`config.mk`:
```
export PLATFORM = asap7
export DESIGN_NAME = usart_rx
export DESIGN_NICKNAME = d
export VERILOG_FILES = /design/src/rtl/usart_rx.sv
export SDC_FILE = /design/constraint.sdc
export NUM_CORES = 1
export LEC_CHECK = 0
export BUFFER_PORTS_ARGS = -buffer_cell BUFx4_ASAP7_75t_R
export CAP_MARGIN = 40
export CORE_MARGIN = 1
export CORE_UTILIZATION = 55
export CORNER = BC
export DETAILED_ROUTE_END_ITERATION = 10
export PLACE_DENSITY = 0.78
export SLEW_MARGIN = 15
export SYNTH_ARGS = -nofsm -noshare
export SYNTH_HDL_FRONTEND = slang
export SYNTH_SLANG_ARGS = --single-unit
```
`constraint.sdc`:
```
# times in ps, capacitances in fF
create_clock -name i_clk -period 210 [get_ports i_clk]
set_input_delay 31.5 -clock i_clk [delete_from_list [all_inputs] [get_ports i_clk]]
set_output_delay 31.5 -clock i_clk [all_outputs]
set_load 5 [all_outputs]
```
`src/rtl/usart_rx.sv`:
```
// 8N1 UART receiver, clk at 4x baud; majority-voted bits, one-byte holding register
// with sticky framing and overrun flags.
//  state   | meaning
//  S_IDLE  | waiting for a falling edge on the synchronised line
//  S_START | checking the start bit, glitches rejected at phase 3
//  S_DATA  | shifting in 8 data bits, LSB first
//  S_STOP  | checking the stop bit, exits at phase 2 to leave resync margin
module usart_rx #(
  parameter int SYNC_STAGES = 2
) (
  input  logic       i_clk,
  input  logic       i_reset,
  input  logic       i_rx,
  input  logic       i_read,
  output logic [7:0] o_rxdata,
  output logic       o_ready,
  output logic       o_frame_err,
  output logic       o_overrun,
  output logic       o_busy
);

  typedef enum logic [1:0] {S_IDLE, S_START, S_DATA, S_STOP} state_t;

  state_t                 r_state;
  logic [SYNC_STAGES-1:0] r_sync;
  logic                   r_rx_q;
  logic [1:0]             r_phase;
  logic [2:0]             r_bit_cnt;
  logic [7:0]             r_shift;
  logic                   r_s1;
  logic                   r_s2;
  logic [7:0]             r_rxdata;
  logic                   r_ready;
  logic                   r_frame_err;
  logic                   r_overrun;
  logic                   r_busy;

  logic w_rx_s;
  logic w_edge;
  logic w_maj;
  logic w_stop_ok;

  assign w_rx_s    = r_sync[SYNC_STAGES-1];
  assign w_edge    = r_rx_q & ~w_rx_s;
  // r_s1/r_s2 hold the phase-1 and phase-2 samples; the phase-3 sample is taken live
  assign w_maj     = (r_s1 & r_s2) | (r_s1 & w_rx_s) | (r_s2 & w_rx_s);
  assign w_stop_ok = r_s1 & w_rx_s;

  always_ff @(posedge i_clk) begin
    if (i_reset) r_sync <= '1;
    else         r_sync <= {r_sync[SYNC_STAGES-2:0], i_rx};
  end

  always_ff @(posedge i_clk) begin
    if (i_reset) begin
      r_state     <= S_IDLE;
      r_rx_q      <= 1'b1;
      r_phase     <= 2'd0;
      r_bit_cnt   <= 3'd0;
      r_shift     <= 8'h00;
      r_s1        <= 1'b1;
      r_s2        <= 1'b1;
      r_rxdata    <= 8'h00;
      r_ready     <= 1'b0;
      r_frame_err <= 1'b0;
      r_overrun   <= 1'b0;
      r_busy      <= 1'b0;
    end else begin
      r_rx_q <= w_rx_s;
      if (r_phase == 2'd1) r_s1 <= w_rx_s;
      if (r_phase == 2'd2) r_s2 <= w_rx_s;
      if (i_read) begin
        r_ready     <= 1'b0;
        r_frame_err <= 1'b0;
        r_overrun   <= 1'b0;
      end
      case (r_state)
        S_IDLE: begin
          r_phase <= 2'd0;
          if (w_edge) begin
            r_state <= S_START;
            r_phase <= 2'd1;
            r_busy  <= 1'b1;
          end
        end
        S_START: begin
          r_phase <= r_phase + 2'd1;
          if (r_phase == 2'd3) begin
            if (w_maj) begin
              r_state <= S_IDLE;
              r_busy  <= 1'b0;
            end else begin
              r_state   <= S_DATA;
              r_bit_cnt <= 3'd0;
            end
          end
        end
        S_DATA: begin
          r_phase <= r_phase + 2'd1;
          if (r_phase == 2'd3) begin
            r_shift   <= {w_maj, r_shift[7:1]};
            r_bit_cnt <= r_bit_cnt + 3'd1;
            if (r_bit_cnt == 3'd7) r_state <= S_STOP;
          end
        end
        S_STOP: begin
          r_phase <= r_phase + 2'd1;
          if (r_phase == 2'd2) begin
            r_state <= S_IDLE;
            r_phase <= 2'd0;
            r_busy  <= 1'b0;
            // completion overrides a same-cycle read of the previous byte
            if (w_stop_ok) begin
              r_rxdata <= r_shift;
              r_ready  <= 1'b1;
              if (r_ready && !i_read) r_overrun <= 1'b1;
            end else begin
              r_frame_err <= 1'b1;
            end
          end
        end
        default: begin
          r_state <= S_IDLE;
          r_busy  <= 1'b0;
        end
      endcase
    end
  end

  assign o_rxdata    = r_rxdata;
  assign o_ready     = r_ready;
  assign o_frame_err = r_frame_err;
  assign o_overrun   = r_overrun;
  assign o_busy      = r_busy;

endmodule

```
`asap7_excerpts/config.mk`:
```
# Excerpt of asap7/config.mk
# The design's config.mk overrides what is set with ?=.
export DONT_USE_CELLS          = *x1p*_ASAP7* *xp*_ASAP7*
export DONT_USE_CELLS          += SDF* ICG*
export PLACE_DENSITY ?= 0.60
export MIN_ROUTING_LAYER       ?= M2
export MIN_CLK_ROUTING_LAYER   ?= M4
export MAX_ROUTING_LAYER       ?= M7
```
`asap7_excerpts/tech.lef`:
```
# Excerpt of asap7/lef/asap7_tech_1x_201209.lef
LAYER M1
  TYPE ROUTING ;
  DIRECTION VERTICAL ;
  PITCH 0.036 ;
  WIDTH 0.018 ;
END M1
LAYER M2
  TYPE ROUTING ;
  DIRECTION HORIZONTAL ;
  WIDTH 0.018 ;
  PITCH 0.045 0.036 ;
END M2
LAYER M3
  TYPE ROUTING ;
  DIRECTION VERTICAL ;
  PITCH 0.036 ;
  WIDTH 0.018 ;
END M3
LAYER M4
  TYPE ROUTING ;
  DIRECTION HORIZONTAL ;
  PITCH 0.048 ;
  WIDTH 0.024 ;
END M4
LAYER M5
  TYPE ROUTING ;
  DIRECTION VERTICAL ;
  PITCH 0.048 ;
  WIDTH 0.024 ;
END M5
LAYER M6
  TYPE ROUTING ;
  DIRECTION HORIZONTAL ;
  PITCH 0.064 ;
  WIDTH 0.032 ;
END M6
LAYER M7
  TYPE ROUTING ;
  DIRECTION VERTICAL ;
  PITCH 0.064 ;
  WIDTH 0.032 ;
  TYPE ROUTING ;
  DIRECTION VERTICAL ;
END M7
# Excerpt of asap7/lef/asap7sc7p5t_28_R_1x_220121a.lef
SITE asap7sc7p5t
  CLASS CORE ;
  SIZE 0.054 BY 0.270 ;
END asap7sc7p5t
```
`asap7_excerpts/setRC.tcl`:
```
# Excerpt of asap7/setRC.tcl
# Resistance in kohm and capacitance in fF, per um of wire. Final timing uses extracted values instead.
set_layer_rc -layer M2 -resistance 4.62311E-02 -capacitance 1.84542E-01
set_layer_rc -layer M3 -resistance 3.63251E-02 -capacitance 1.53955E-01
set_layer_rc -layer M4 -resistance 2.03083E-02 -capacitance 1.89434E-01
set_layer_rc -layer M5 -resistance 1.93005E-02 -capacitance 1.71593E-01
set_layer_rc -layer M6 -resistance 1.18619E-02 -capacitance 1.76146E-01
set_layer_rc -layer M7 -resistance 1.25311E-02 -capacitance 1.47030E-01
set_wire_rc -signal -resistance 3.23151E-02 -capacitance 1.73323E-01
set_wire_rc -clock -resistance 5.13971E-02 -capacitance 1.44549E-01
```
`asap7_excerpts/cells.lib`:
```
/* Parts of the Liberty data used for synthesis and timing (excerpt, values as in the source).
   Cells: for some kinds of gate, the type with the most total area after synthesis (run 1). Some
   cells of the worst setup path after synthesis (run 1) are included. Some of that path's arcs have
   their delay table, with only the index points near the path's slews and loads. Of an arc's
   conditions, only those that set its delay on the path are kept. The other tables are samples, cut
   to their first index points. Units and nominal conditions, the same in each file, are given once.
   Everything else is left out. */
/* asap7/lib/NLDM/asap7sc7p5t_AO_RVT_FF_nldm_211120.lib.gz */
library (asap7sc7p5t_AO_RVT_FF_nldm_211120) {
  delay_model : table_lookup;
  capacitive_load_unit (1,ff);
  leakage_power_unit : "1pW";
  time_unit : "1ps";
  voltage_unit : "1V";
  input_threshold_pct_fall : 50;
  input_threshold_pct_rise : 50;
  nom_temperature : 0;
  nom_voltage : 0.77;
  output_threshold_pct_fall : 50;
  output_threshold_pct_rise : 50;
  slew_lower_threshold_pct_fall : 10;
  slew_lower_threshold_pct_rise : 10;
  slew_upper_threshold_pct_fall : 90;
  slew_upper_threshold_pct_rise : 90;
  operating_conditions (PVT_0P77V_0C) {
    process : 1;
    temperature : 0;
    voltage : 0.77;
  }
  lu_table_template (delay_template_7x7_x1) {
    variable_1 : input_net_transition;
    variable_2 : total_output_net_capacitance;
  }
  cell (AO32x1_ASAP7_75t_R) {
    area : 0.11664;
    pin (Y) {
      direction : output;
      function : "(A1 * A2 * A3) + (B1 * B2)";
      max_capacitance : 46.08;
      timing () {
        related_pin : "A1";
        timing_sense : positive_unate;
        timing_type : combinational;
        when : "(A2 * A3 * B1 * !B2)";
        cell_fall (delay_template_7x7_x1) {
          index_1 ("10, 20");
          index_2 ("0.72, 1.44");
          values ( \
            "20.1212, 22.5202", \
            "22.2745, 24.6839" \
          );
        }
      }
    }
    pin (A1) {
      direction : input;
      capacitance : 0.555933;
      rise_capacitance : 0.551033;
      fall_capacitance : 0.555933;
    }
    pin (A2) {
      direction : input;
      capacitance : 0.469737;
      rise_capacitance : 0.469737;
      fall_capacitance : 0.466388;
    }
    pin (A3) {
      direction : input;
      capacitance : 0.517448;
      rise_capacitance : 0.517448;
      fall_capacitance : 0.513832;
    }
    pin (B1) {
      direction : input;
      capacitance : 0.485909;
      rise_capacitance : 0.485159;
      fall_capacitance : 0.485909;
    }
    pin (B2) {
      direction : input;
      capacitance : 0.443089;
      rise_capacitance : 0.443089;
      fall_capacitance : 0.437955;
    }
  }
}
/* asap7/lib/NLDM/asap7sc7p5t_INVBUF_RVT_FF_nldm_220122.lib.gz */
library (asap7sc7p5t_INVBUF_RVT_FF_nldm_211120) {
  lu_table_template (delay_template_7x7_x1) {
    variable_1 : input_net_transition;
    variable_2 : total_output_net_capacitance;
  }
  cell (BUFx6f_ASAP7_75t_R) {
    area : 0.1458;
    leakage_power () {
      value : 260.93;
    }
    pin (Y) {
      direction : output;
      function : "A";
      max_capacitance : 184.32;
      timing () {
        related_pin : "A";
        timing_sense : positive_unate;
        timing_type : combinational;
        cell_fall (delay_template_7x7_x1) {
          index_1 ("10, 20");
          index_2 ("2.88, 5.76, 11.52, 23.04");
          values ( \
            "13.3651, 14.9841, 17.745, 22.5971", \
            "16.4406, 18.0847, 20.795, 25.6444" \
          );
        }
      }
    }
    pin (A) {
      direction : input;
      capacitance : 1.33316;
      rise_capacitance : 1.33316;
      fall_capacitance : 1.32962;
    }
  }
}
/* asap7/lib/NLDM/asap7sc7p5t_OA_RVT_FF_nldm_211120.lib.gz */
library (asap7sc7p5t_OA_RVT_FF_nldm_211120) {
  lu_table_template (delay_template_7x7_x1) {
    variable_1 : input_net_transition;
    variable_2 : total_output_net_capacitance;
  }
  cell (OA211x2_ASAP7_75t_R) {
    area : 0.11664;
    leakage_power () {
      value : 109.87;
    }
    pin (Y) {
      direction : output;
      function : "(A1 * B * C) + (A2 * B * C)";
      max_capacitance : 92.16;
      timing () {
        related_pin : "B";
        timing_sense : positive_unate;
        timing_type : combinational;
        when : "(A1 * !A2 * C)";
        cell_rise (delay_template_7x7_x1) {
          index_1 ("5, 10");
          index_2 ("1.44, 2.88");
          values ( \
            "19.9853, 22.859", \
            "21.0047, 23.8775" \
          );
        }
      }
    }
    pin (A1) {
      direction : input;
      capacitance : 0.541166;
      rise_capacitance : 0.536639;
      fall_capacitance : 0.541166;
    }
    pin (A2) {
      direction : input;
      capacitance : 0.570419;
      rise_capacitance : 0.570067;
      fall_capacitance : 0.570419;
    }
    pin (B) {
      direction : input;
      capacitance : 0.437017;
      rise_capacitance : 0.437017;
      fall_capacitance : 0.430291;
    }
    pin (C) {
      direction : input;
      capacitance : 0.447261;
      rise_capacitance : 0.447261;
      fall_capacitance : 0.439142;
    }
  }
}
/* asap7/lib/NLDM/asap7sc7p5t_SIMPLE_RVT_FF_nldm_211120.lib.gz */
library (asap7sc7p5t_SIMPLE_RVT_FF_nldm_250407) {
  lu_table_template (delay_template_7x7) {
    variable_1 : input_net_transition;
    variable_2 : total_output_net_capacitance;
  }
  power_lut_template (power_template_7x7) {
    variable_1 : input_transition_time;
    variable_2 : total_output_net_capacitance;
  }
  cell (NAND2x1_ASAP7_75t_R) {
    area : 0.08748;
    cell_leakage_power : 73.0228;
    leakage_power () {
      value : 73.0228;
    }
    pin (Y) {
      direction : output;
      function : "(!A) + (!B)";
      max_capacitance : 46.08;
      timing () {
        related_pin : "B";
        timing_sense : negative_unate;
        timing_type : combinational;
        cell_rise (delay_template_7x7) {
          index_1 ("5, 10");
          index_2 ("0.72, 1.44, 2.88");
          values ( \
            "6.22961, 8.31209, 12.2772", \
            "7.80387, 9.91639, 13.8902" \
          );
        }
      }
      internal_power () {
        related_pin : "B";
        rise_power (power_template_7x7) {
          index_1 ("5, 10, 20");
          index_2 ("0.72, 1.44, 2.88");
          values ( \
            "0.258992, 0.283162, 0.305277", \
            "0.236216, 0.257186, 0.281577", \
            "0.228164, 0.240709, 0.257539" \
          );
        }
      }
    }
    pin (A) {
      direction : input;
      capacitance : 1.07898;
      rise_capacitance : 1.07898;
      fall_capacitance : 1.04531;
    }
    pin (B) {
      direction : input;
      capacitance : 1.08055;
      rise_capacitance : 1.07894;
      fall_capacitance : 1.08055;
    }
  }
  cell (OR3x1_ASAP7_75t_R) {
    area : 0.08748;
    pin (Y) {
      direction : output;
      function : "(A) + (B) + (C)";
      max_capacitance : 46.08;
      timing () {
        related_pin : "C";
        timing_sense : positive_unate;
        timing_type : combinational;
        cell_fall (delay_template_7x7) {
          index_1 ("5, 10");
          index_2 ("1.44, 2.88, 5.76");
          values ( \
            "22.3152, 26.5745, 33.9556", \
            "23.1986, 27.4568, 34.8433" \
          );
        }
      }
    }
    pin (A) {
      direction : input;
      capacitance : 0.653695;
      rise_capacitance : 0.653695;
      fall_capacitance : 0.652467;
    }
    pin (B) {
      direction : input;
      capacitance : 0.613187;
      rise_capacitance : 0.60146;
      fall_capacitance : 0.613187;
    }
    pin (C) {
      direction : input;
      capacitance : 0.646268;
      rise_capacitance : 0.633163;
      fall_capacitance : 0.646268;
    }
  }
}
/* asap7/lib/NLDM/asap7sc7p5t_SEQ_RVT_FF_nldm_220123.lib */
library (asap7sc7p5t_SEQ_RVT_FF_nldm_220123) {
  power_lut_template (passive_power_template_7x1) {
    variable_1 : input_transition_time;
  }
  cell (DFFHQNx1_ASAP7_75t_R) {
    area : 0.2916;
    leakage_power () {
      value : 150.698;
    }
    pin (QN) {
      direction : output;
      function : "IQN";
      max_capacitance : 46.08;
    }
    pin (CLK) {
      direction : input;
      capacitance : 0.52201;
      rise_capacitance : 0.517449;
      fall_capacitance : 0.52201;
      internal_power () {
        when : "(!D * !QN)";
        fall_power (passive_power_template_7x1) {
          index_1 ("5, 10, 20");
          values ( \
            "0.729938, 0.724046, 0.718802" \
          );
        }
      }
    }
    pin (D) {
      direction : input;
      capacitance : 0.62135;
      rise_capacitance : 0.62135;
      fall_capacitance : 0.619256;
    }
    ff (IQN,IQNN) {
      clocked_on : "CLK";
      next_state : "!D";
    }
  }
}
```
* After elaboration in Yosys (flattened, before gate mapping)
Cells that the tools add are included. W data, S select, Z words.
Word-level totals: output and inout port bits 12, register bits 32, input bits 4, word-level logic and storage cells 79
Cells by class: muxes and demuxes 32, reduce and logical (&&, ||, !) cells 11, equal/unequal tests 14, bitwise gates (word level) 7, $add $sub $neg 2
Operators by type and width (number):
- $mux W1 | 18
- $mux W2 | 7
- $ne A2 B2 Y1 const B | 7
- $reduce_and A5 Y1 | 2
- $mux W3 | 3
- $eq A2 B2 Y1 const B | 4
- $pmux W2 S4 | 1
- $pmux W2 S3 | 1
- $pmux W3 S2 | 1
- $and A1 B1 Y1 | 4
- $eq A2 B1 Y1 const B | 2
- $reduce_and A4 Y1 | 1
- $add A3 B1 Y3 const B | 1
- $eq A3 B3 Y1 const B | 1
- $pmux W1 S3 | 1
- $reduce_and A3 Y1 | 1
- $reduce_bool A3 Y1 | 1
- $add A2 B1 Y2 const B | 1
- $logic_not A2 Y1 | 1
- $or A1 B1 Y1 | 2
- $reduce_and A2 Y1 | 1
- $reduce_bool A2 Y1 | 1
- $reduce_or A2 Y1 | 1
- $logic_and A1 B1 Y1 | 1
- 2 further kinds | 2

* Logic depth before layout (Yosys ltp)
Gate-level depths: netlist (run 1).
depth after elaboration 6, depth in mapped cells 7, mapped depth without buffers 5

* Least setup slack after synthesis (run 1)
No wires, ideal clock.
kind flip-flop to flip-flop, start point register r_state[1], end point register r_state[1], slack 41.6 ps, period minus slack after synthesis 168.4 ps, library setup time 15.2 ps, data required time 194.8 ps, cell stages (with the launch flop) 8, arrival time 153.3 ps, cells stage by stage DFFHQNx1 BUFx12f NAND2x1 OR3x1 AO32x1 BUFx6f NAND2x1 OA211x2
On the way: cells in the longest elaborated chain, start to end 3, elaborated cells between the ends (all ways) 11, classes of those cells eq/ne: 8; mux: 1; reduce/logical: 2
Ends and longest elaborated chain:
- from (decl) | line 24 | state_t r_state;
- from (signal assigned) | line 56 | r_state <= S_IDLE;
- from (signal assigned) | line 81 | r_state <= S_START;
- from (signal assigned) | line 90 | r_state <= S_IDLE;
- $eq A2 B2 Y1, or another cell as far along | line 77 | case (r_state)
- $ne A2 B2 Y1 (no line)
- $reduce_and A5 Y1 (no line)
Several ways; a longest one is shown, not always the timed one. A chain may end at the register's enable or synchronous reset.

* Final worst setup path (run 1)
start point register r_state[0], end point register r_state[0]
The elaborated chain is that of the path after synthesis.

* Use of the excerpt's cells after synthesis (run 1)
Cells by type:
- DFFHQNx1 | number 32, area 9.331 µm²
- NAND2x1 | number 22, area 1.925 µm²
- OA211x2 | number 16, area 1.866 µm²
- BUFx6f | number 8, area 1.166 µm²
- OR3x1 | number 4, area 0.350 µm²
- AO32x1 | number 1, area 0.117 µm²
- types not in the excerpt (24) | number 77, area 6.853 µm²
- all cells | number 160, area 21.608 µm²

* Slew, load and delay along the worst setup path after synthesis (run 1)
No wires, ideal clock.
Start of the path: kind flip-flop to flip-flop, launch clock arrival 0.0 ps
Arcs:
- DFFHQNx1 | timing arc CLK to QN, transitions rise to rise, input slew 0.0 ps, fanout 1, output load 2.60 fF, arc delay 39.9 ps
- BUFx12f | timing arc A to Y, transitions rise to rise, input slew 24.3 ps, fanout 10, output load 9.24 fF, arc delay 17.6 ps
- NAND2x1 | timing arc B to Y, transitions rise to fall, input slew 9.5 ps, fanout 2, output load 1.28 fF, arc delay 7.5 ps
- OR3x1 | timing arc C to Y, transitions fall to fall, input slew 9.5 ps, fanout 2, output load 1.80 fF, arc delay 24.2 ps
- AO32x1 | timing arc A1 to Y, transitions fall to fall, input slew 13.9 ps, fanout 1, output load 1.33 fF, arc delay 23.0 ps
- BUFx6f | timing arc A to Y, transitions fall to fall, input slew 11.6 ps, fanout 5, output load 5.77 fF, arc delay 15.5 ps
- NAND2x1 | timing arc B to Y, transitions fall to rise, input slew 8.4 ps, fanout 1, output load 0.44 fF, arc delay 6.5 ps
- OA211x2 | timing arc B to Y, transitions rise to rise, input slew 8.5 ps, fanout 1, output load 0.62 fF, arc delay 19.1 ps
End of the path: arrival time 153.3 ps, data required time 194.8 ps, slack 41.6 ps

==> results of run 1 <==
## sequential cells by signal, indices dropped and copies added, names as in the netlist, 2 cells and up
signal and cells:
r_sync 2, r_state 2, r_shift 8, r_bit_cnt 3, o_rxdata 8, r_phase 2
## cells in the mapped netlist
cell type | instances | area [sq um]
DFFHQNx1 | 32 | 9.331
INVx1 | 26 | 1.137
NAND2x1 | 22 | 1.925
OA211x2 | 16 | 1.866
AO21x1 | 10 | 0.8748
BUFx6f | 8 | 1.166
AOI21x1 | 5 | 0.5832
OAI21x1 | 5 | 0.5832
OR3x1 | 4 | 0.3499
AND2x2 | 3 | 0.2624
AND3x2 | 2 | 0.2041
AND4x1 | 2 | 0.2041
BUFx12f | 2 | 0.5249
BUFx2 | 2 | 0.1458
NOR2x1 | 2 | 0.1750
NOR2x2 | 2 | 0.2916
OA21x2 | 2 | 0.2041
OR3x4 | 2 | 0.2624
OR4x1 | 2 | 0.2041
AND2x4 | 1 | 0.1458
AND3x1 | 1 | 0.08748
AO32x1 | 1 | 0.1166
INVx2 | 1 | 0.05832
INVx4 | 1 | 0.08748
MAJx2 | 1 | 0.1312
OAI22x1 | 1 | 0.1458
OR2x2 | 1 | 0.08748
OR5x1 | 1 | 0.1166
XNOR2x1 | 1 | 0.1750
XOR2x2 | 1 | 0.1604
## kinds of logic after synthesis
| family | count (synthesis) |
|---|---|
| AND/OR/NAND/NOR | 45 |
| AO/OA/AOI/OAI | 40 |
| buffers and inverters | 40 |
| XOR/XNOR | 2 |
| flip-flops | 32 |
| adder cells (fa/ha/maj) | 1 |
## area by class of cell
| type | instances | area (sq um) |
|---|---|---|
| clock buffers | 7 | 0.6707 |
| clock inverters | 1 | 0.07290 |
| fillers | 192 | 12.95 |
| inverters | 28 | 1.283 |
| multi-input cells | 88 | 9.156 |
| flip-flops and latches | 32 | 9.331 |
| well taps | 44 | 1.283 |
| repair buffers | 22 | 2.143 |
## power by group through the flow
stage | Combinational (W) | Sequential (W) | Clock, W
after floorplan | 0.0000334 | 0.000243 | 0
after global placement | 0.0000302 | 0.000246 | 0
after detailed placement | 0.0000306 | 0.000246 | 0
after CTS | 0.0000308 | 0.000237 | 0.000154
after global routing | 0.0000320 | 0.000237 | 0.000160
final | 0.0000305 | 0.000237 | 0.000151
## metrics by stage
step,setup slack [ps],instances,total power [W],hold WS (ps)
after floorplan,41.56,160,0.0002767,30.38
after global placement,26.19,214,0.0002765,30.40
after detailed placement,22.86,214,0.0002770,30.61
after CTS,25.96,222,0.0004217,6.110
after global routing,20.76,222,0.0004295,5.699
final,26.08,222,0.0004186,7.297
## metal layers
layer / wire length, um / GRT usage (%) / vias up
M7: 0 / 0 / -
M6: 0 / 0 / 0
M5: 11 / 3.028 / 0
M4: 22 / 2.764 / 13
M3: 137 / 11.49 / 51
M2: 118 / 12.26 / 669
M1: - / - / 551
## critical path, cell delays in order (launching register included)
cell      delay [ps]
DFFHQNx1          64
NAND2x1           23
OR3x1             19
AO32x1            36
XNOR2x1           21
AND2x4            16
## path summary, 6_finish.rpt
path / from / end / slack, ps / depth (start not counted)
setup reg to reg: r_state[0] / r_state[0] / 26 / 5
hold reg to reg: r_sync[0] / r_sync[1] / 31 / 1
hold / removal: i_reset / r_bit_cnt[0] / 7 / 2
setup / recovery: r_state[0] / r_state[0] / 26 / 5
==> impl_metrics.py, run 1 <==
metrics = {
    "power_and_ir_drop": {
        "ir_drop_mv": 5.716,
        "clockPowerShare_pct": 36.1,
        "p_sw_share_pct": 23.84,
        "power_frac_seq_pct": 56.6,
        "power_frac_comb_pct": 7.3,
        "pwr_density_cell_mw_per_mm2": 17480,
        "p_leak_nw": 16.30,
        "p_sw_w": 0.00009977,
        "internal-power_w": 0.0003188,
    },
    "global_route": {
        "grt_pass1_vias": 1257,
        "grt_pass1_wl_um": 515,
        "grt_overflow_total": 0,
        "grt_start_max_net_pins": 25,
        "grt.total_usage_pct": 6.011,
    },
    "logic_synthesis": {
        "syn_nets": 164,
        "synth-seq-cells": 32,
        "syn_area_sq_um": 21.61,
        "synth_fa_ha_area_share_pct": 0.6073,
        "synth_comb_area_leader": "compound AO/OA/AOI/OAI gates",
        "synth_compound_area_share_pct": 20.24,
        "yosysUniqueCellTypes": 30,
        "syn_area_per_cell_sq_um": 0.1351,
        "seq_area_frac_synth_pct": 43.18,
        "synth_xor_area_share_pct": 1.552,
        "ys.warnings.count": 1,
        "synth_simple_gate_area_share_pct": 19.97,
        "syn_inst": 160,
    },
    "worst_setup_path": {
        "crit_type": "reg -> reg",
        "critPathLaunchType": "flop",
        "cp.arrival_ps": 216,
        "end_kind": "flop",
        "worst_ep_required_time_ps": 242,
        "path_max_fanout": 10,
    },
    "worst_hold_path": {
        "hp-class": "in -> reg",
    },
    "routing": {
        "dr.pass1.iters": 2,
        "detail_route.iter0.violations": 31,
        "wl_per_cell_um": 1.302,
        "via_per_inst": 5.784,
        "detail_route.wirelength_um": 289,
        "drc": 0,
        "num_vias": 1284,
        "antenna_left": 0,
    },
    "sta": {
        "rsz0062_at_grt": "false",
        "worstMarginPinSlew_ps": 109.1,
        "post-route-period-util_pct": 87.58,
        "setup_tns_ps": 0,
        "maxSlewHeadroom_pct": 65.92,
        "finClkSkew_ps": 3.046,
        "fin_crit_ps": 183.9,
        "setup_violations": 0,
        "report.final.slew_viol_count": 0,
        "fmax_mhz": 5437,
        "final_hold_viol_count": 0,
    },
    "place": {
        "postPlaceCellArea_sq_um": 23.20,
        "globalplace.congestion": 0.4754,
        "io_buffers": 15,
        "post-dp-hpwl_um": 212.3,
    },
    "clock_network": {
        "cts_tree": "built",
        "cts-root-buf": "BUFx2",
        "cts-resized-gates": 0,
        "htreeDepth": 2,
        "cts_setup_buffers": 0,
        "holdBufCountCts": 0,
        "clkSinkCount": 32,
        "clockBufferDepth": 2,
        "path_clk_slew_ps": 22,
        "cts_buffers": 5,
        "clkLatencyLatePin_ps": 37,
    },
    "floorplanning": {
        "core_area_sq_um": 36.89,
        "dieArea_sq_um": 68.34,
        "fp.dieW_um": 8.267,
        "dieHeight_um": 8.267,
        "initial_core_util_pct": 58.58,
        "ios": 16,
        "num_rows": 22,
    },
    "cells_and_area": {
        "drive_gt1_share_pct": 35.39,
        "fin_nets": 181,
        "n_antenna_cell": 0,
        "mostFrequentLayoutCells": "DFFHQNx1 (32), INVx1 (26), NAND2x1 (22), OA211x2 (16), BUFx4 (15)",
        "final_area_sq_um": 23.94,
        "postLayoutCoreUtil_pct": 64.90,
        "layout_commonest_cell": "DFFHQNx1",
        "area_growth_pct": 10.79,
    },
    "job": {
        "max-cap-violations": 0,
    },
    "outcome": {
        "status": "complete, no violations",
    },
}
(Power assumes the default switching activity.)
==> inputs of run 2 (changes only) <==
--- a/config.mk
+++ b/config.mk
@@ -10,8 +10,10 @@
 export CORE_MARGIN = 1
 export CORE_UTILIZATION = 55
 export CORNER = BC
+export CTS_BUF_LIST = BUFx8_ASAP7_75t_R
 export DETAILED_ROUTE_END_ITERATION = 10
 export PLACE_DENSITY = 0.78
+export RECOVER_POWER = 100
 export SLEW_MARGIN = 15
 export SYNTH_ARGS = -nofsm -noshare
 export SYNTH_HDL_FRONTEND = slang
==> impl_metrics.py, run 2 (synthesis results as in run 1) <==
metrics = {
    "outcome": {
        "status": "complete, no violations",
    },
    "worst_hold_path": {
        "holdCritStartpoint": "i_reset",
        "hp-class": "in -> reg",
    },
    "cells_and_area": {
        "drive_gt1_share_pct": 33.71,
        "nFillCells": 191,
        "n_antenna_cell": 0,
        "area_growth_pct": 11.67,
        "layout_commonest_cell": "DFFHQNx1",
        "final_area_sq_um": 24.13,
        "fin_nets": 181,
        "mostFrequentLayoutCells": "DFFHQNx1 (32), INVx1 (28), NAND2x1 (22), OA211x2 (16), BUFx4 (15)",
        "finalNonFillerCells": 222,
    },
    "floorplanning": {
        "core_area_sq_um": 36.89,
        "ios": 16,
        "num_rows": 22,
        "fp.dieW_um": 8.267,
        "dieArea_sq_um": 68.34,
        "initial_core_util_pct": 58.58,
        "dieHeight_um": 8.267,
    },
    "clock_network": {
        "cts-resized-gates": 0,
        "cts_tree": "built",
        "htreeDepth": 2,
        "clkSinkCount": 32,
        "cts_buffers": 5,
        "clkLatencyLatePin_ps": 35,
        "path_clk_slew_ps": 11,
        "cts-root-buf": "BUFx8",
        "holdBufCountCts": 0,
        "cts_setup_buffers": 0,
        "clockBufferDepth": 2,
    },
    "job": {
        "max-cap-violations": 0,
    },
    "global_route": {
        "grt_overflow_total": 0,
        "grt_pass1_vias": 1250,
        "grt_start_max_net_pins": 25,
        "grt.total_usage_pct": 5.969,
        "grt_pass1_wl_um": 515,
    },
    "place": {
        "postPlaceCellArea_sq_um": 23.20,
        "post-dp-hpwl_um": 212.3,
        "place_inst": 214,
        "dpl_worst_slack_ps": 22.86,
        "globalplace.congestion": 0.4754,
        "io_buffers": 15,
    },
    "routing": {
        "drc": 0,
        "via_per_inst": 5.905,
        "dr.pass1.iters": 4,
        "num_vias": 1311,
        "detail_route.wirelength_um": 296,
        "antenna_left": 0,
        "wl_per_cell_um": 1.333,
        "detail_route.iter0.violations": 31,
    },
    "worst_setup_path": {
        "crit_type": "reg -> reg",
        "critPathLaunchType": "flop",
        "worst_ep_required_time_ps": 238,
        "path_max_fanout": 10,
        "cp-startpoint": "r_state[0]",
        "cp.arrival_ps": 212,
        "regToRegStartpoint": "r_state[0]",
        "end_kind": "flop",
    },
    "sta": {
        "maxSlewHeadroom_pct": 66.11,
        "setup_tns_ps": 0,
        "setup_violations": 0,
        "fin_crit_ps": 183.4,
        "rsz0062_at_grt": "false",
        "finClkSkew_ps": 1.641,
        "post-route-period-util_pct": 87.32,
        "holdWs_ps": 11.83,
        "setup_ws_ps": 26.63,
        "fmax_mhz": 5453,
        "worstMarginPinSlew_ps": 108.5,
        "final_hold_viol_count": 0,
        "report.final.slew_viol_count": 0,
    },
    "power_and_ir_drop": {
        "ir_drop_mv": 6.751,
        "p_leak_nw": 16.49,
        "pwr_density_cell_mw_per_mm2": 19280,
    },
}
## run 2: cell count changes in the layout (fill, tap and decap cells not counted)
cell	before	now
NOR2x2	2	1
BUFx12	1	0
NOR2x1	2	3
INVx1	26	28
BUFx8	0	5
BUFx3	7	4
BUFx2	6	3
## run 2: final cells by class
type	count	area, sq um	share of cell area, %
Inverter	28	1.268	5.257
Sequential cell	32	9.331	38.67
Clock inverter	3	0.1750	0.7251
Clock buffer	5	0.8748	3.625
Timing Repair Buffer	22	2.100	8.701
Multi-Input combinational cell	88	9.098	37.70
Tap cell	44	1.283	5.317
## run 2: worst max-delay path, stage by stage, from the launching register on
cell	delay, ps
DFFHQNx1	61
NAND2x1	23
OR3x1	19
AO32x1	36
XNOR2x1	21
AND2x4	16
## run 2: worst paths after layout
kind / end / slack [ps] / cells past startpoint
worst min register to register: r_sync[1] / 31 / 1
worst max register to register: r_state[0] / 27 / 5
worst max-delay path: r_state[0] / 27 / 5
worst min-delay path: r_bit_cnt[0] / 12 / 2
## run 2: stage by stage
step | util, % | total power, W
finish | 65.42 | 0.0004653
global route | 65.42 | 0.0004758
CTS | 65.73 | 0.0004686
detailed placement | 62.89 | 0.0002770
global placement | 62.89 | 0.0002765
floorplan | - | 0.0002767
## run 2: power by group
part | internal, W | switching [W] | total [W]
clock | 0.000113 | 0.0000831 | 0.000196
combinational | 0.0000142 | 0.0000161 | 0.0000303
sequential | 0.000234 | 0.00000494 | 0.000239
total | 0.000361 | 0.000104 | 0.000465
## run 2: metal layers
layer	share of wire, %	global-route usage, %	routed length, um
M4	8.1	2.948	24
M2	41	12.38	121
M3	48	11.63	141
M7	0	0	0
M6	0	0	0
M5	3.0	2.255	9
==> inputs of run 3 (changes only) <==
--- a/config.mk
+++ b/config.mk
@@ -10,10 +10,10 @@
 export CORE_MARGIN = 1
 export CORE_UTILIZATION = 55
 export CORNER = BC
-export CTS_BUF_LIST = BUFx8_ASAP7_75t_R
+export CTS_BUF_LIST = BUFx2_ASAP7_75t_R BUFx4_ASAP7_75t_R BUFx8_ASAP7_75t_R
 export DETAILED_ROUTE_END_ITERATION = 10
 export PLACE_DENSITY = 0.78
-export RECOVER_POWER = 100
+export RECOVER_POWER = 25
 export SLEW_MARGIN = 15
 export SYNTH_ARGS = -nofsm -noshare
 export SYNTH_HDL_FRONTEND = slang
==> impl_metrics.py, run 3 (synthesis results as in run 1) <==
metrics = {
    "sta": {
        "setup_tns_ps": 0,
        "holdWs_ps": 7.320,
        "final_hold_viol_count": 0,
        "report.final.slew_viol_count": 0,
        "worstMarginPinSlew_ps": 107.4,
        "maxSlewHeadroom_pct": 66.44,
        "rsz0062_at_grt": "false",
        "fmax_mhz": 5474,
        "finClkSkew_ps": 3.253,
        "setup_ws_ps": 27.33,
        "setup_violations": 0,
        "post-route-period-util_pct": 86.99,
        "fin_crit_ps": 182.7,
    },
    "cells_and_area": {
        "fin_nets": 181,
        "n_antenna_cell": 0,
        "area_growth_pct": 9.849,
        "mostFrequentLayoutCells": "DFFHQNx1 (32), INVx1 (27), NAND2x1 (22), OA211x2 (16), BUFx4 (15)",
        "drive_gt1_share_pct": 34.83,
        "layout_commonest_cell": "DFFHQNx1",
    },
    "job": {
        "max-cap-violations": 0,
    },
    "routing": {
        "wl_per_cell_um": 1.279,
        "detail_route.wirelength_um": 284,
        "drc": 0,
        "dr.pass1.iters": 2,
        "m2_length_um": 117,
        "antenna_left": 0,
        "via_per_inst": 5.815,
        "m3WireLength_um": 132,
        "num_vias": 1291,
        "wl_m4_um": 23,
        "detail_route.iter0.violations": 29,
    },
    "worst_setup_path": {
        "critPathLaunchType": "flop",
        "path_cells": "NAND2x1, OR3x1, AO32x1, XNOR2x1, AND2x4",
        "path_max_fanout": 10,
        "end_kind": "flop",
        "crit_type": "reg -> reg",
        "path_delay_family": "flip-flops",
        "cp.arrival_ps": 215,
        "max_stage_delay_ps": 64,
        "critPathBufInv": 0,
        "worst_ep_required_time_ps": 242,
        "cpMaxStageDelayCell": "DFFHQNx1",
    },
    "floorplanning": {
        "initial_core_util_pct": 58.58,
        "fp.dieW_um": 8.267,
        "ios": 16,
        "core_area_sq_um": 36.89,
        "dieHeight_um": 8.267,
        "num_rows": 22,
        "dieArea_sq_um": 68.34,
    },
    "clock_network": {
        "clkLatencyLatePin_ps": 37,
        "cts_buffers": 5,
        "clkSinkCount": 32,
        "holdBufCountCts": 0,
        "clockBufferDepth": 2,
        "cts_tree": "built",
        "cts-root-buf": "BUFx2",
        "path_clk_slew_ps": 22,
        "cts_setup_buffers": 0,
        "htreeDepth": 2,
        "cts-resized-gates": 0,
    },
    "place": {
        "io_buffers": 15,
        "post-dp-hpwl_um": 212.3,
        "dpl_worst_slack_ps": 22.86,
        "globalplace.congestion": 0.4754,
    },
    "worst_hold_path": {
        "hp-class": "in -> reg",
    },
    "power_and_ir_drop": {
        "p_sw_share_pct": 25.72,
        "p_sw_w": 0.00009981,
        "power_frac_comb_pct": 7.8,
        "pwr_density_cell_mw_per_mm2": 16350,
        "internal-power_w": 0.0002882,
        "power_frac_seq_pct": 61.1,
        "ir_drop_mv": 4.447,
        "p_leak_nw": 16.06,
        "power_w": 0.0003880,
        "clockPowerShare_pct": 31.1,
    },
    "global_route": {
        "grt.total_usage_pct": 5.903,
        "grt_pass1_wl_um": 506,
        "busiest_layer": "M2",
        "gr-usage-m4_pct": 2.764,
        "use_m2_pct": 12.21,
        "grt_overflow_total": 0,
        "grt_start_max_net_pins": 25,
        "grt_pass1_vias": 1238,
        "use_m3_pct": 11.06,
    },
    "outcome": {
        "status": "complete, no violations",
    },
}
## run 3: power by group through the flow
stage | clock [W] | sequential, W | combinational, W
after CTS | 0.000123 | 0.000237 | 0.0000307
after detailed placement | 0 | 0.000246 | 0.0000306
final | 0.000121 | 0.000237 | 0.0000302
after global placement | 0 | 0.000246 | 0.0000302
after global routing | 0.000130 | 0.000237 | 0.0000317
after floorplan | 0 | 0.000243 | 0.0000334
## run 3: worst paths after layout
kind | startpoint | endpoint | slack [ps] | cells past startpoint
worst max-delay path | r_state[0] | r_state[0] | 27 | 5
worst min-delay path | i_reset | r_bit_cnt[0] | 7 | 2
worst max register to register | r_state[0] | r_state[0] | 27 | 5
worst min register to register | r_sync[0] | r_sync[1] | 31 | 1
## run 3: per-layer routing
metal / share of wire (%) / vias to the layer above
M3: 46 / 51
M2: 41 / 676
M1: - / 551
M6: 0 / 0
M5: 3.9 / 0
M4: 8.1 / 13
M7: 0 / -
## run 3: per-stage QoR
step	instance area (sq um)	cells	util [%]
6_report	23.74	222	64.35
5_1_grt	23.74	222	64.35
4_1_cts	23.77	222	64.43
3_5_place_dp	23.20	214	62.89
3_3_place_gp	23.20	214	62.89
2_1_floorplan	21.61	160	-
## run 3: worst reg2reg max path, stage delays in order (launching register included)
cell and delay (ps):
DFFHQNx1 64, NAND2x1 23, OR3x1 19, AO32x1 36, XNOR2x1 21, AND2x4 16
## run 3: cell type report
type	count	area (sq um)
clock buffer	6	0.4374
clock inverter	2	0.1312
fill	195	13.15
inverter	28	1.268
multi-input combinational	88	9.156
sequential	32	9.331
tap	44	1.283
timing repair buffer	22	2.129
